**src/rtl/vga_timing_pkg.sv**
```systemverilog
// Shared raster timing types, standard VESA modes and helpers for the VGA timing generator.
package vga_timing_pkg;

  typedef struct packed {
    int unsigned active;
    int unsigned fp;
    int unsigned sync;
    int unsigned bp;
  } vga_timing_t;

  typedef struct packed {
    vga_timing_t h;
    vga_timing_t v;
  } vga_mode_t;

  localparam vga_mode_t VGA_640x480_60 = '{'{640, 16, 96, 48}, '{480, 10, 2, 33}};
  localparam vga_mode_t VGA_800x600_60 = '{'{800, 40, 128, 88}, '{600, 1, 4, 23}};

  localparam int unsigned DEFAULT_CNT_W = 12;

  function automatic int unsigned axis_total(input vga_timing_t t);
    return t.active + t.fp + t.sync + t.bp;
  endfunction

endpackage

```
**src/rtl/vga_timing_if.sv**
```systemverilog
// Raster output bundle from the timing generator towards the VGA pins / pixel source.
interface vga_timing_if
  import vga_timing_pkg::*;
#(
  parameter int unsigned CNT_W   = DEFAULT_CNT_W,
  parameter int unsigned FRAME_W = 8
);
  logic               hsync;
  logic               vsync;
  logic               v_on;
  logic [CNT_W-1:0]   x;
  logic [CNT_W-1:0]   y;
  logic               line_start;
  logic               frame_start;
  logic [FRAME_W-1:0] frame_cnt;
  logic [7:0]         tp_r;
  logic [7:0]         tp_g;
  logic [7:0]         tp_b;

  modport master (
    output hsync, vsync, v_on, x, y, line_start, frame_start, frame_cnt, tp_r, tp_g, tp_b
  );

  modport slave (
    input hsync, vsync, v_on, x, y, line_start, frame_start, frame_cnt, tp_r, tp_g, tp_b
  );
endinterface

```
**src/rtl/vtg_delay_line.sv**
```systemverilog
// Clock-enabled shift register with synchronous reset to a configurable value; DEPTH=0 is a wire.
module vtg_delay_line #(
  parameter int unsigned      WIDTH   = 1,
  parameter int unsigned      DEPTH   = 0,
  parameter logic [WIDTH-1:0] RST_VAL = '0
) (
  input  logic             clk,
  input  logic             rst,
  input  logic             en,
  input  logic [WIDTH-1:0] d,
  output logic [WIDTH-1:0] q
);

  if (DEPTH == 0) begin : g_bypass
    logic unused_ctl;
    assign unused_ctl = ^{clk, rst, en};
    assign q = d;
  end else begin : g_shift
    logic [WIDTH-1:0] stage_q [DEPTH];

    always_ff @(posedge clk) begin : p_shift
      if (rst) begin
        for (int unsigned i = 0; i < DEPTH; i++) stage_q[i] <= RST_VAL;
      end else if (en) begin
        stage_q[0] <= d;
        for (int unsigned i = 1; i < DEPTH; i++) stage_q[i] <= stage_q[i-1];
      end
    end

    assign q = stage_q[DEPTH-1];
  end

endmodule

```
**src/rtl/vga_timing_gen.sv**
```systemverilog
// Parametrised VGA/VESA raster timing generator with aligned output delay line.
// Optional colour-bar test pattern enabled by defining VGA_TIMING_TEST_PATTERN_EN.
module vga_timing_gen
  import vga_timing_pkg::*;
#(
  parameter int unsigned H_ACTIVE = VGA_640x480_60.h.active,
  parameter int unsigned H_FP     = VGA_640x480_60.h.fp,
  parameter int unsigned H_SYNC   = VGA_640x480_60.h.sync,
  parameter int unsigned H_BP     = VGA_640x480_60.h.bp,
  parameter int unsigned V_ACTIVE = VGA_640x480_60.v.active,
  parameter int unsigned V_FP     = VGA_640x480_60.v.fp,
  parameter int unsigned V_SYNC   = VGA_640x480_60.v.sync,
  parameter int unsigned V_BP     = VGA_640x480_60.v.bp,
  parameter logic        H_POL    = 1'b0,
  parameter logic        V_POL    = 1'b0,
  parameter int unsigned CNT_W    = DEFAULT_CNT_W,
  parameter int unsigned FRAME_W  = 8,
  parameter int unsigned PIPE_DLY = 0
) (
  input logic          pll_clk,
  input logic          reset_P,
  input logic          en,
  vga_timing_if.master vga
);

  localparam vga_timing_t H_TIM   = '{H_ACTIVE, H_FP, H_SYNC, H_BP};
  localparam vga_timing_t V_TIM   = '{V_ACTIVE, V_FP, V_SYNC, V_BP};
  localparam int unsigned H_TOTAL = axis_total(H_TIM);
  localparam int unsigned V_TOTAL = axis_total(V_TIM);

  localparam logic [CNT_W-1:0] H_LAST  = CNT_W'(H_TOTAL - 1);
  localparam logic [CNT_W-1:0] V_LAST  = CNT_W'(V_TOTAL - 1);
  localparam logic [CNT_W-1:0] H_ACT_C = CNT_W'(H_ACTIVE);
  localparam logic [CNT_W-1:0] V_ACT_C = CNT_W'(V_ACTIVE);
  localparam logic [CNT_W-1:0] HS_BEG  = CNT_W'(H_ACTIVE + H_FP);
  localparam logic [CNT_W-1:0] HS_END  = CNT_W'(H_ACTIVE + H_FP + H_SYNC);
  localparam logic [CNT_W-1:0] VS_BEG  = CNT_W'(V_ACTIVE + V_FP);
  localparam logic [CNT_W-1:0] VS_END  = CNT_W'(V_ACTIVE + V_FP + V_SYNC);

  // Flattened output word: {hsync, vsync, v_on, line_start, frame_start, x, y, frame_cnt, r, g, b}
  localparam int unsigned       PW      = 5 + 2 * CNT_W + FRAME_W + 24;
  localparam int unsigned       LS_BIT  = PW - 4;
  localparam int unsigned       FS_BIT  = PW - 5;
  localparam logic [PW-1:0]     RST_VEC = {~H_POL, ~V_POL, {(PW - 2){1'b0}}};

  if (H_SYNC == 0 || V_SYNC == 0) begin : g_err_sync
    $error("vga_timing_gen: sync width must be non-zero");
  end
  if (PIPE_DLY > 7) begin : g_err_dly
    $error("vga_timing_gen: PIPE_DLY must be 0..7");
  end
  if (H_TOTAL > 2 ** CNT_W || V_TOTAL > 2 ** CNT_W) begin : g_err_cnt
    $error("vga_timing_gen: CNT_W too small for line/frame totals");
  end

  logic [CNT_W-1:0]   h_q;
  logic [CNT_W-1:0]   v_q;
  logic [FRAME_W-1:0] frame_q;

  // Raster counters; frame counter ticks when the last pixel of the frame retires.
  always_ff @(posedge pll_clk) begin : p_cnt
    if (reset_P) begin
      h_q     <= '0;
      v_q     <= '0;
      frame_q <= '0;
    end else if (en) begin
      if (h_q == H_LAST) begin
        h_q <= '0;
        if (v_q == V_LAST) begin
          v_q     <= '0;
          frame_q <= frame_q + FRAME_W'(1);
        end else begin
          v_q <= v_q + CNT_W'(1);
        end
      end else begin
        h_q <= h_q + CNT_W'(1);
      end
    end
  end

  logic       hs_c, vs_c, de_c, ls_c, fs_c;
  logic [7:0] tp_r_c, tp_g_c, tp_b_c;

  assign hs_c = (h_q >= HS_BEG && h_q < HS_END) ? H_POL : ~H_POL;
  assign vs_c = (v_q >= VS_BEG && v_q < VS_END) ? V_POL : ~V_POL;
  assign de_c = (h_q < H_ACT_C) && (v_q < V_ACT_C);
  assign ls_c = (h_q == '0);
  assign fs_c = ls_c && (v_q == '0);

`ifdef VGA_TIMING_TEST_PATTERN_EN
  localparam int unsigned BAR_W = H_ACTIVE / 8;
  logic [2:0] bar_c;

  // Bar index by threshold compare; bar 7 absorbs the remainder of the line.
  always_comb begin : p_bar
    bar_c = 3'd0;
    for (int unsigned k = 1; k < 8; k++) begin
      if (h_q >= CNT_W'(k * BAR_W)) bar_c = 3'(k);
    end
  end

  always_comb begin : p_tp
    tp_r_c = 8'h00;
    tp_g_c = 8'h00;
    tp_b_c = 8'h00;
    if (de_c) begin
      tp_r_c = {8{~bar_c[1]}};
      tp_g_c = {8{~bar_c[2]}};
      tp_b_c = {8{~bar_c[0]}};
    end
  end
`else
  assign tp_r_c = 8'h00;
  assign tp_g_c = 8'h00;
  assign tp_b_c = 8'h00;
`endif

  logic [PW-1:0] pix_c;
  logic [PW-1:0] dl_q;
  logic [PW-1:0] out_q;

  assign pix_c = {hs_c, vs_c, de_c, ls_c, fs_c, h_q, v_q, frame_q, tp_r_c, tp_g_c, tp_b_c};

  vtg_delay_line #(
    .WIDTH  (PW),
    .DEPTH  (PIPE_DLY),
    .RST_VAL(RST_VEC)
  ) u_dly (
    .clk(pll_clk),
    .rst(reset_P),
    .en (en),
    .d  (pix_c),
    .q  (dl_q)
  );

  // Output register; strobes drop while en is low so a pulse never repeats.
  always_ff @(posedge pll_clk) begin : p_out
    if (reset_P) begin
      out_q <= RST_VEC;
    end else if (en) begin
      out_q <= dl_q;
    end else begin
      out_q[LS_BIT] <= 1'b0;
      out_q[FS_BIT] <= 1'b0;
    end
  end

  assign {vga.hsync, vga.vsync, vga.v_on, vga.line_start, vga.frame_start,
          vga.x, vga.y, vga.frame_cnt, vga.tp_r, vga.tp_g, vga.tp_b} = out_q;

endmodule

```
**src/flat_wrapper.sv**
```systemverilog
// flat-port wrapper written by rule: the top's interface ports become plain ports
module vga_timing_gen_flat import vga_timing_pkg::*;
#(
  parameter int unsigned H_ACTIVE = VGA_640x480_60.h.active,
  parameter int unsigned H_FP     = VGA_640x480_60.h.fp,
  parameter int unsigned H_SYNC   = VGA_640x480_60.h.sync,
  parameter int unsigned H_BP     = VGA_640x480_60.h.bp,
  parameter int unsigned V_ACTIVE = VGA_640x480_60.v.active,
  parameter int unsigned V_FP     = VGA_640x480_60.v.fp,
  parameter int unsigned V_SYNC   = VGA_640x480_60.v.sync,
  parameter int unsigned V_BP     = VGA_640x480_60.v.bp,
  parameter logic        H_POL    = 1'b0,
  parameter logic        V_POL    = 1'b0,
  parameter int unsigned CNT_W    = DEFAULT_CNT_W,
  parameter int unsigned FRAME_W  = 8,
  parameter int unsigned PIPE_DLY = 0
)
  (pll_clk, reset_P, en, vga_hsync, vga_vsync, vga_v_on, vga_x, vga_y, vga_line_start, vga_frame_start, vga_frame_cnt, vga_tp_r, vga_tp_g, vga_tp_b);
  vga_timing_if #(.CNT_W(CNT_W), .FRAME_W(FRAME_W)) vga_i ();
  input logic pll_clk;
  input logic reset_P;
  input logic en;
  output wire logic [$bits(vga_i.hsync)-1:0] vga_hsync;
  output wire logic [$bits(vga_i.vsync)-1:0] vga_vsync;
  output wire logic [$bits(vga_i.v_on)-1:0] vga_v_on;
  output wire logic [$bits(vga_i.x)-1:0] vga_x;
  output wire logic [$bits(vga_i.y)-1:0] vga_y;
  output wire logic [$bits(vga_i.line_start)-1:0] vga_line_start;
  output wire logic [$bits(vga_i.frame_start)-1:0] vga_frame_start;
  output wire logic [$bits(vga_i.frame_cnt)-1:0] vga_frame_cnt;
  output wire logic [$bits(vga_i.tp_r)-1:0] vga_tp_r;
  output wire logic [$bits(vga_i.tp_g)-1:0] vga_tp_g;
  output wire logic [$bits(vga_i.tp_b)-1:0] vga_tp_b;
  assign vga_hsync = vga_i.hsync;
  assign vga_vsync = vga_i.vsync;
  assign vga_v_on = vga_i.v_on;
  assign vga_x = vga_i.x;
  assign vga_y = vga_i.y;
  assign vga_line_start = vga_i.line_start;
  assign vga_frame_start = vga_i.frame_start;
  assign vga_frame_cnt = vga_i.frame_cnt;
  assign vga_tp_r = vga_i.tp_r;
  assign vga_tp_g = vga_i.tp_g;
  assign vga_tp_b = vga_i.tp_b;
  vga_timing_gen #(.H_ACTIVE(H_ACTIVE), .H_FP(H_FP), .H_SYNC(H_SYNC), .H_BP(H_BP), .V_ACTIVE(V_ACTIVE), .V_FP(V_FP), .V_SYNC(V_SYNC), .V_BP(V_BP), .H_POL(H_POL), .V_POL(V_POL), .CNT_W(CNT_W), .FRAME_W(FRAME_W), .PIPE_DLY(PIPE_DLY)) u_core (.pll_clk(pll_clk), .reset_P(reset_P), .en(en), .vga(vga_i));
endmodule
```
**config.mk**
```make
export PLATFORM = ihp-sg13g2
export DESIGN_NAME = vga_timing_gen_flat
export DESIGN_NICKNAME = d
export VERILOG_FILES = /design/src/rtl/vga_timing_pkg.sv /design/src/rtl/vga_timing_if.sv /design/src/rtl/vtg_delay_line.sv /design/src/rtl/vga_timing_gen.sv /design/src/flat_wrapper.sv
export SDC_FILE = /design/constraint.sdc
export NUM_CORES = 1
export LEC_CHECK = 0
export BUFFER_PORTS_ARGS = -buffer_cell sg13g2_buf_2
export CORE_MARGIN = 20
export CORE_UTILIZATION = 50
export DETAILED_ROUTE_END_ITERATION = 10
export PLACE_DENSITY = 0.76
export SLEW_MARGIN = 25
export SYNTH_ARGS = -nofsm -noshare
export SYNTH_HDL_FRONTEND = slang
export SYNTH_SLANG_ARGS = --single-unit
```
**constraint.sdc**
```tcl
create_clock -name pll_clk -period 4.4 [get_ports pll_clk]
set_clock_uncertainty 0.2 [all_clocks]
set_input_delay 0.44 -clock pll_clk [delete_from_list [all_inputs] [get_ports pll_clk]]
set_output_delay 0.44 -clock pll_clk [all_outputs]
set_load 0.005 [all_outputs]
```
* Yosys cells after proc, flatten, opt, wreduce, memory -nomap -nowiden
Index checks and enable logic that the tools add are counted.
** Operators by class
- Multiplexer cells :: 4
- Equality and inequality tests :: 2
- Bitwise operators :: 1
- Reduce and logical (&&, ||, !) cells :: 9
- $add $sub $neg :: 3
- $lt $le $gt $ge :: 6
** Operator list (number)
- $add 12x1->12 const B :: 2
- $eq 12x10->1 const B :: 2
- $logic_not 12->1 :: 2
- $lt 12x10->1 const B :: 2
- $lt 12x9->1 const B :: 2
- $mux 12 :: 2
- $ge 12x10->1 const B :: 1
- $ge 12x9->1 const B :: 1
- $add 8x1->8 const B :: 1
- $logic_and 1x1->1 :: 4
- $reduce_and 3->1 :: 1
- $mux 1 :: 2
- $reduce_and 2->1 :: 1
- $reduce_or 2->1 :: 1
- $not 1->1 :: 1
** Word-level totals
- Bits of input ports :: 3
- Bits in registers :: 69
- Logic and storage cells :: 30
- Output and inout port bits :: 61

* Depth between registers and ports, before layout
Gate-level depths: netlist (run 1).
- Depth in word-level cells :: 3
- Depth in mapped cells :: 8
- Mapped depth without buffers :: 5

* Modules after synthesis
A second synthesis (run 1) with hierarchy kept.
** Unflattened totals
- Cells, all modules :: 514
- Area, all modules :: 8310.0 µm²
** By module, submodules not included
- vga_timing_gen :: sequential area each 4556.0 µm², cells an instance 453, area each 7867.2 µm², times used 1
- vtg_delay_line :: sequential area each 0.0 µm², cells an instance 61, area each 442.7 µm², times used 1

* Least setup slack after synthesis (run 1)
No wires, ideal clock.
- Kind :: in2reg
- From :: in en
- To :: reg u_core.frame_q[5]
- Slack :: 2.807 ns
- Cell stages on the path :: 8
- Buffers on the path :: 3
- Data required time :: 4.076 ns
- Library setup time :: 0.124 ns
- Data arrival time :: 1.269 ns
- Cell sequence :: and4_1 buf_4 nand4_1 buf_4 buf_16 nor4_1 xnor2_1 nor2_1
** Between the ends
- Cells in the longest elaborated chain, start to end :: 1
** Ends and longest elaborated chain
- start, declared :: line flat_wrapper.sv:22 : input logic en;
- $reduce_and 3->1 (no source line)
- end signal, assigned :: line vga_timing_gen.sv:71 : frame_q <= frame_q + FRAME_W'(1);
- end, declared :: line vga_timing_gen.sv:58 : logic [FRAME_W-1:0] frame_q;
No other way between the ends.
A chain may end at the register's enable or synchronous reset.

* Worst setup path in the final report (run 1)
- From :: reg u_core.h_q[1]
- To :: reg u_core.v_q[11]
** Between the ends
- Cells in the longest elaborated chain, start to end :: 2
** Ends and longest elaborated chain
- start, declared :: line vga_timing_gen.sv:56 : logic [CNT_W-1:0] h_q;
- start signal, assigned :: line vga_timing_gen.sv:76 : h_q <= h_q + CNT_W'(1);
- $eq 12x10->1 :: line vga_timing_gen.sv:67 : if (h_q == H_LAST) begin
- $reduce_and 2->1 (no source line)
- end signal, assigned :: line vga_timing_gen.sv:73 : v_q <= v_q + CNT_W'(1);
- end, declared :: line vga_timing_gen.sv:57 : logic [CNT_W-1:0] v_q;
No other way between the ends.

==> flow_summary.ini, run 1 <==
[yosys]
ys_types = 28
ys_seq_elements = 69
syn_area_per_cell_um2 = 16.7
postSynthCellCount = 369
synth_compound_area_share_pct = 5.43
synth_comb_area_leader = simple AND/OR/NAND/NOR gates
ys_warn_count = 1
synth_flop_cell = dfrbpq_1
synth_xor_xnor_area_share_pct = 7.28
synth.area.mux_share_pct = 0.294
synthSimpleGateAreaFrac_pct = 24.8
synth_seq_area_share_pct = 54.7
netlist_area_mm2 = 0.00618

[pwr]
power_switching_uw = 201
pwr-share-comb_pct = 2.4
p_leak_uw = 0.299
p_per_area_mw_per_mm2 = 181
p_int_uw = 1140
seq_power_share_pct = 63.7
ir_drop_uv = 2030
clock_power_share_pct = 33.9
p_sw_share_pct = 15.0

[detailed_routing]
ant_nets = 0
vias = 2653
totalWireLength_um = 10400
post_drt_wl_per_cell_um = 20.7
viasPerCell = 5.26
drt-initial-drc-count = 145
drtPass1Iterations = 4
drc = 0

[die]
die_area_mm2 = 0.0228
die_x_um = 151
start_util_pct = 52.6
die_h_um = 151
rows = 28
core-area_mm2 = 0.0117
io_pins = 64
tap_cells = 0

[grt]
grt_pass1_wl_um = 16400
grt_antenna_before_repair = 0
grt_usage_pct = 6.49
grt_max_degree = 17
grt_pass1_vias = 2673
overflow = 0

[clock_tree]
clk_latency_ns = 0.33
cts_max_path_buffers = 2
numCtsBuffers = 17
cts_resized = 0
cts.clk_slew.worst_paths_ns = 0.03
cts_hold_buffers = 0
cts_setup_buffers = 0
clock-sinks = 69
clockRootBuffer = buf_4
htreeDepth = 4
cts_tree = built

[cells_and_area]
fin_nets = 498
seqCellArea_mm2 = 0.00338
drive_above_1_share_pct = 12.3
diodes = 0
layout_commonest_cell = nand2_1
multi_input_area_mm2 = 0.00234
mostFrequentLayoutCells = 78 x nand2_1, 69 x dfrbpq_1, 69 x tiehi
areaGrowthSynthToFinish_pct = 19.9
stdcell_count = 504
fillCellCount = 616

[sta]
grt_setup_unrepaired = no
slew_violations = 0
drv_fanout = 1
setup_viol = 0
worst_pin_slew_ns = 0.403
slew_headroom_pct = 83.9
fmax_mhz = 601
fin_tns_setup_ns = 0
fin_crit_ns = 1.66
layout_worst_path_cycle_share_pct = 37.8
hold_viol = 0

[worst_setup_path]
critPathArrivalTime_ns = 1.68
required_ns = 4.41
cp_max_fo = 8
path_cells = and4_1 -> nand4_1 -> buf_1 -> nor4_1 -> xnor2_1 -> nor2_1
end_kind = register
cpMaxStageDelayCell = and4_1
critPathLaunchType = register
crit_type = reg2reg
path_buf_inv = 1
critPathMaxStageDelay_ns = 0.28
crit_family = simple AND/OR/NAND/NOR gates

[worst_hold_path]
hp-class = reg2reg

[place]
place_inst = 476
place.gp.congestion = 0.515
portBuffers = 39
place_hpwl_um = 8090

[outcome]
status = complete, but fails checks
violations = fanout limit

[flow_run]
maxCapViolCount = 0
## path summary, 6_finish.rpt
kind / slack [ns] / endpoint / startpoint / cells after the start
setup / recovery: 2.74 / u_core.v_q[11] / u_core.h_q[1] / 6
hold / removal: 0.10 / u_core.out_q[45] / u_core.out_q[45] / 2
setup reg to reg: 2.74 / u_core.v_q[11] / u_core.h_q[1] / 6
hold reg to reg: 0.10 / u_core.out_q[45] / u_core.out_q[45] / 2
## cells in the mapped netlist, types with 2 or more instances
cell type	count	area, um^2
xor2_1	8	116
nor2_1	30	218
buf_4	2	29.0
nand2b_1	2	18.1
and3_1	2	25.4
a21oi_1	34	308
nor2b_1	2	18.1
nor3_1	15	136
nor4_2	5	109
dfrbpq_1	69	3380
nor4_1	12	131
inv_1	9	49.0
and2_1	5	45.4
buf_1	40	290
o21ai_1	3	27.2
and4_1	3	43.5
nand4_1	14	152
nand3_1	5	45.4
xnor2_1	23	334
nand2_1	78	566
## power groups by stage
stage               Clock (uW)  Combinational, uW  Sequential, uW
CTS                        464               30.0             853
finish                     455               31.9             853
global route               492               37.7             853
detailed placement           0               29.8             862
floorplan                    0               24.9             861
global placement             0               29.2             862
## through the flow
| step | total power [uW] | util (%) | instance area (um^2) | hold slack [ns] | setup WS (ns) |
|---|---|---|---|---|---|
| finish | 1340 | 63.1 | 7410 | 0.104 | 2.74 |
| global route | 1380 | 63.1 | 7410 | 0.0978 | 2.60 |
| CTS | 1350 | 63.1 | 7410 | 0.103 | 2.74 |
| detailed placement | 892 | 59.3 | 6950 | 0.0954 | 2.49 |
| global placement | 891 | 59.3 | 6950 | 0.0946 | 2.56 |
| floorplan | 886 | - | 6840 | 0.0855 | 2.81 |
## worst min-delay path, cell delays in order, from the launching register on
cell and delay (ns):
dfrbpq_1 0.18, nand2_1 0.04, a21oi_1 0.05
## metal layers
layer	wire, um	global-route usage [%]	up-vias	part of all wire, %
Metal5	12	0	-	0.11
Metal4	394	0	2	3.8
Metal3	4600	10.3	74	44
Metal2	5430	16.3	1151	52
Metal1	-	-	1426	-
## flip-flops by register name (all words and copies together) (netlist names)
signal / count
u_core.h_q: 12
u_core.frame_q: 8
u_core.out_q: 37
u_core.v_q: 12
## final cells by class
| cell class | instances | area share, % |
|---|---|---|
| Inverter | 9 | 0.661 |
| Multi-Input combinational cell | 244 | 31.6 |
| Clock buffer | 17 | 5.29 |
| Clock inverter | 11 | 0.808 |
| Sequential cell | 69 | 45.6 |
| Timing Repair Buffer | 61 | 6.93 |
| Tie cell | 93 | 9.11 |
## kinds of logic after synthesis
family | after synthesis
flops | 69
mux | 1
other cells | 2
xor+xnor | 31
simple gates | 175
buf+inv | 54
compound gates | 37
(Power assumes the default switching activity.)
==> run 2, diff against run 1 <==
Settings changed: PLACE_DENSITY 0.76 to 0.79.
Clock period 4.4 ns to 1.5 ns, I/O delays scaled along.
==> flow_summary.ini, run 2 (synthesis gave the netlist of run 1 again) <==
[outcome]
status = complete, but fails checks
violations = fanout limit

[die]
io_pins = 64
die_x_um = 151
core-area_mm2 = 0.0117
rows = 28
start_util_pct = 52.6
die_h_um = 151
tap_cells = 0
die_area_mm2 = 0.0228

[cells_and_area]
layout_commonest_cell = nand2_1
multi_input_area_mm2 = 0.00239
final_util_pct = 66.3
mostFrequentLayoutCells = 78 x nand2_1, 69 x tiehi, 66 x dfrbpq_1
fillCellCount = 581
seqCellArea_mm2 = 0.00339
largest-register = u_core.out_q
reg_top3 = u_core.out_q: 37 flops, u_core.h_q: 12 flops, u_core.v_q: 12 flops
fin_nets = 532
drive_above_1_share_pct = 14.3
areaGrowthSynthToFinish_pct = 25.9
diodes = 0
stdcell_count = 538
largest_reg_flops = 37

[worst_setup_path]
crit_type = reg2reg
cp_max_fo = 8
reg2reg_depth = 7
required_ns = 1.52
worstReg2RegEnd = u_core.v_q[7]
timing.rr.start = u_core.h_q[5]
end_kind = register
r2r_slack_ns = 0.04
critPathLaunchType = register
critPathArrivalTime_ns = 1.48

[sta]
slew_violations = 0
fin_tns_setup_ns = 0
worst_pin_slew_ns = 0.240
setup_viol = 0
layout_worst_path_cycle_share_pct = 97.4
grt_setup_unrepaired = yes
slew_headroom_pct = 90.4
whs_ns = 0.102
fin_crit_ns = 1.46
fmax_mhz = 685
hold_viol = 0
drv_fanout = 1

[pwr]
p_per_area_mw_per_mm2 = 506
p_leak_uw = 0.284
ir_drop_uv = 7560
power_uw = 3940

[place]
portBuffers = 39
place.gp.congestion = 0.515
place_inst = 504
place_hpwl_um = 8660

[detailed_routing]
totalWireLength_um = 11100
drtPass1Iterations = 5
metal4WireLength_um = 204
vias = 2732
drc = 0
wl_metal3_um = 4800
viasPerCell = 5.08
wl_metal2_um = 6120
post_drt_wl_per_cell_um = 20.7
ant_nets = 0
drt-initial-drc-count = 104

[flow_run]
maxCapViolCount = 0

[clock_tree]
clock-sinks = 69
cts_max_path_buffers = 2
cts_tree = built
cts.clk_slew.worst_paths_ns = 0.03
numCtsBuffers = 17
htreeDepth = 4
clk_latency_ns = 0.33
clockRootBuffer = buf_4

[worst_hold_path]
hp-class = reg2reg
hp-start = u_core.out_q[47]
whs_endpoint = u_core.out_q[47]
min_path_cells = 2

[grt]
grt_max_degree = 17
overflow = 0
grt_pass1_vias = 2829
grt_antenna_before_repair = 0
grt_pass1_wl_um = 17300
grt_usage_pct = 6.82
## run 2: cell types whose count changed in the layout (fill, tap and decap cells not counted), sizes merged
cell / previous run / this run
buf: 78 / 110
dlygate4sd3: 0 / 2
## run 2: stage by stage
stage / setup WS, ns / instance area, um^2
2_1_floorplan: 0.0973 / 6840
3_3_place_gp: 0.0636 / 7180
3_5_place_dp: 0.0225 / 7180
4_1_cts: 0.00930 / 7670
5_1_grt: -0.0411 / 7780
6_report: 0.0393 / 7780
## run 2: layer usage
| metal | vias up | global-route usage, % | part of all wire, % |
|---|---|---|---|
| Metal1 | 1500 | - | - |
| Metal3 | 44 | 10.9 | 43 |
| Metal5 | - | 0 | 0 |
| Metal4 | 0 | 0.0615 | 1.8 |
| Metal2 | 1188 | 17.1 | 55 |
## run 2: what timing repair did
item                                    in CTS  in global routing
hold endpoints to repair                    20                  0
resized for setup                            0                 15
setup buffers                                0                  5
endpoints found under the setup margin       0                 20
hold buffers                                 2                  0
## run 2: final cells by class
cell class,instances,area share [%]
clock inverters,11,0.770
tie cells,93,8.68
clock buffers,17,5.04
multi-input cells,244,30.8
flip-flops and latches,69,43.5
inverters,9,0.630
repair buffers,95,10.6
## run 2: power breakdown
part | internal, uW | switching (uW) | total [uW]
clock network | 825 | 511 | 1340
registers | 2500 | 3.29 | 2500
logic | 25.4 | 76.7 | 102
total | 3350 | 591 | 3940
## run 2: how the worst max path moves through the flow
stage,start,to,cells past startpoint
after global routing,u_core.h_q[5],u_core.v_q[8],7
after global placement,u_core.h_q[5],u_core.frame_q[3],7
after CTS,u_core.h_q[2],u_core.v_q[8],7
after floorplan,u_core.h_q[0],u_core.frame_q[5],8
after detailed placement,u_core.h_q[2],u_core.v_q[8],7
final,u_core.h_q[5],u_core.v_q[7],7
## run 2: worst max-delay path, stage by stage, from the launching register on
cell and delay (ns):
dfrbpq_1 0.19, nor4_2 0.19, nand4_1 0.19, buf_8 0.13, buf_8 0.08, nor3_1 0.17, xnor2_1 0.14, nor2_1 0.05
==> run 3, diff against run 2 <==
Settings changed: CORE_MARGIN 20 to not set.
==> flow_summary.ini, run 3 (synthesis gave the netlist of run 1 again) <==
[outcome]
status = complete, but fails checks
violations = fanout limit

[pwr]
seq_power_share_pct = 63.5
ir_drop_uv = 13300
p_sw_share_pct = 15.0
clock_power_share_pct = 33.9
pwr-share-comb_pct = 2.6
p_leak_uw = 0.305
p_per_area_mw_per_mm2 = 506
power_switching_uw = 592
p_int_uw = 3350

[grt]
grt_pass1_wl_um = 17700
grt_antenna_before_repair = 0
overflow = 0
grt_usage_pct = 7.29
grt_pass1_vias = 2895
grt_max_degree = 17

[sta]
worst_pin_slew_ns = 0.361
fin_tns_setup_ns = 0
hold_viol = 0
whs_ns = 0.100
fin_ws_ns = 0.0772
fmax_mhz = 703
grt_setup_unrepaired = yes
slew_violations = 0
slew_headroom_pct = 85.6
layout_worst_path_cycle_share_pct = 94.9
drv_fanout = 1
fin_crit_ns = 1.42
setup_viol = 0

[detailed_routing]
vias = 2818
metal4WireLength_um = 354
dr.max_layer_used = Metal4
wl_metal2_um = 6190
totalWireLength_um = 11100
drtPass1Iterations = 4
viasPerCell = 5.24
drt-initial-drc-count = 196
wl_metal3_um = 4540
drc = 0
post_drt_wl_per_cell_um = 20.6
ant_nets = 0

[cells_and_area]
drive_above_1_share_pct = 15.1
mostFrequentLayoutCells = 77 x nand2_1, 69 x tiehi, 67 x dfrbpq_1
post-route-cell-area_mm2 = 0.00778
stdcell_count = 538
areaGrowthSynthToFinish_pct = 26.0
seqCellArea_mm2 = 0.00338
diodes = 0
largest-register = u_core.out_q
fillCellCount = 624
largest_reg_flops = 37
multi_input_area_mm2 = 0.00241
reg_top3 = u_core.out_q: 37 flops, u_core.h_q: 12 flops, u_core.v_q: 12 flops
fin_nets = 532
layout_commonest_cell = nand2_1

[clock_tree]
numCtsBuffers = 17
clock-sinks = 69
clockRootBuffer = buf_4
cts_tree = built
cts_max_path_buffers = 2
clk_latency_ns = 0.33
htreeDepth = 4
cts.clk_slew.worst_paths_ns = 0.03

[die]
core-area_mm2 = 0.0122
rows = 29
io_pins = 64
tap_cells = 0
start_util_pct = 50.8
die_h_um = 146
die_area_mm2 = 0.0214
die_x_um = 146

[flow_run]
maxCapViolCount = 0

[worst_setup_path]
timing.rr.start = u_core.v_q[7]
reg2reg_depth = 6
end_kind = register
crit_type = in2reg
worstReg2RegEnd = u_core.out_q[59]
worstSetupStartpoint = en
r2r_slack_ns = 0.08
critPathLaunchType = primary input
critPathArrivalTime_ns = 1.44
required_ns = 1.52
cp_max_fo = 6

[place]
place.gp.congestion = 0.502
pre_cts_slack_ns = 0.00154
dpl_cell_area_mm2 = 0.00715
portBuffers = 39
place_hpwl_um = 8500
place_inst = 503

[worst_hold_path]
min_path_cells = 2
hp-start = u_core.out_q[34]
whs_endpoint = u_core.out_q[34]
hp-class = reg2reg
-- run 3: per-stage QoR --
step | power (uW) | util, %
finish | 3940 | 64.0
global route | 4060 | 64.0
CTS | 3960 | 62.9
detailed placement | 2620 | 58.8
global placement | 2620 | 58.8
floorplan | 2600 | -
-- run 3: cell type report --
class	instances	share of cell area, %
Multi-Input combinational cell	244	31.0
Tie cell	93	8.67
Timing Repair Buffer	95	10.4
Sequential cell	69	43.5
Clock buffer	17	5.03
Clock inverter	11	0.769
Inverter	9	0.629
-- run 3: per-layer routing --
layer,GRT usage (%),vias to the layer above
Metal1,-,1496
Metal2,19.4,1256
Metal3,10.8,66
Metal4,0.0864,0
Metal5,0,-
-- run 3: how the worst max path moves through the flow --
stage                              to  cells past startpoint
global route         u_core.out_q[59]                      6
detailed placement  u_core.frame_q[6]                      6
finish                 u_core.v_q[10]                      8
floorplan           u_core.frame_q[5]                      8
CTS                 u_core.frame_q[3]                      6
global placement       u_core.v_q[11]                      6
-- run 3: repair_timing --
action / in CTS / in global routing
endpoints found under the hold margin: 36 / 0
setup buffers: 0 / 6
endpoints found under the setup margin: 2 / 18
resized for setup: 2 / 17
hold buffers: 2 / 0
pin swaps: 0 / 6
-- run 3: power groups by stage --
| stage | logic (uW) | registers, uW | clock network, uW |
|---|---|---|---|
| finish | 103 | 2500 | 1340 |
| floorplan | 72.9 | 2530 | 0 |
| global route | 119 | 2500 | 1440 |
| CTS | 97.6 | 2500 | 1360 |
| detailed placement | 94.0 | 2530 | 0 |
| global placement | 91.5 | 2520 | 0 |
-- run 3: critical path: stages --
cell	delay, ns
dlygate4sd3_1	0.38
and4_1	0.19
nand4_1	0.17
buf_4	0.14
buf_2	0.08
nor4_2	0.15
xnor2_1	0.13
nor2_1	0.05
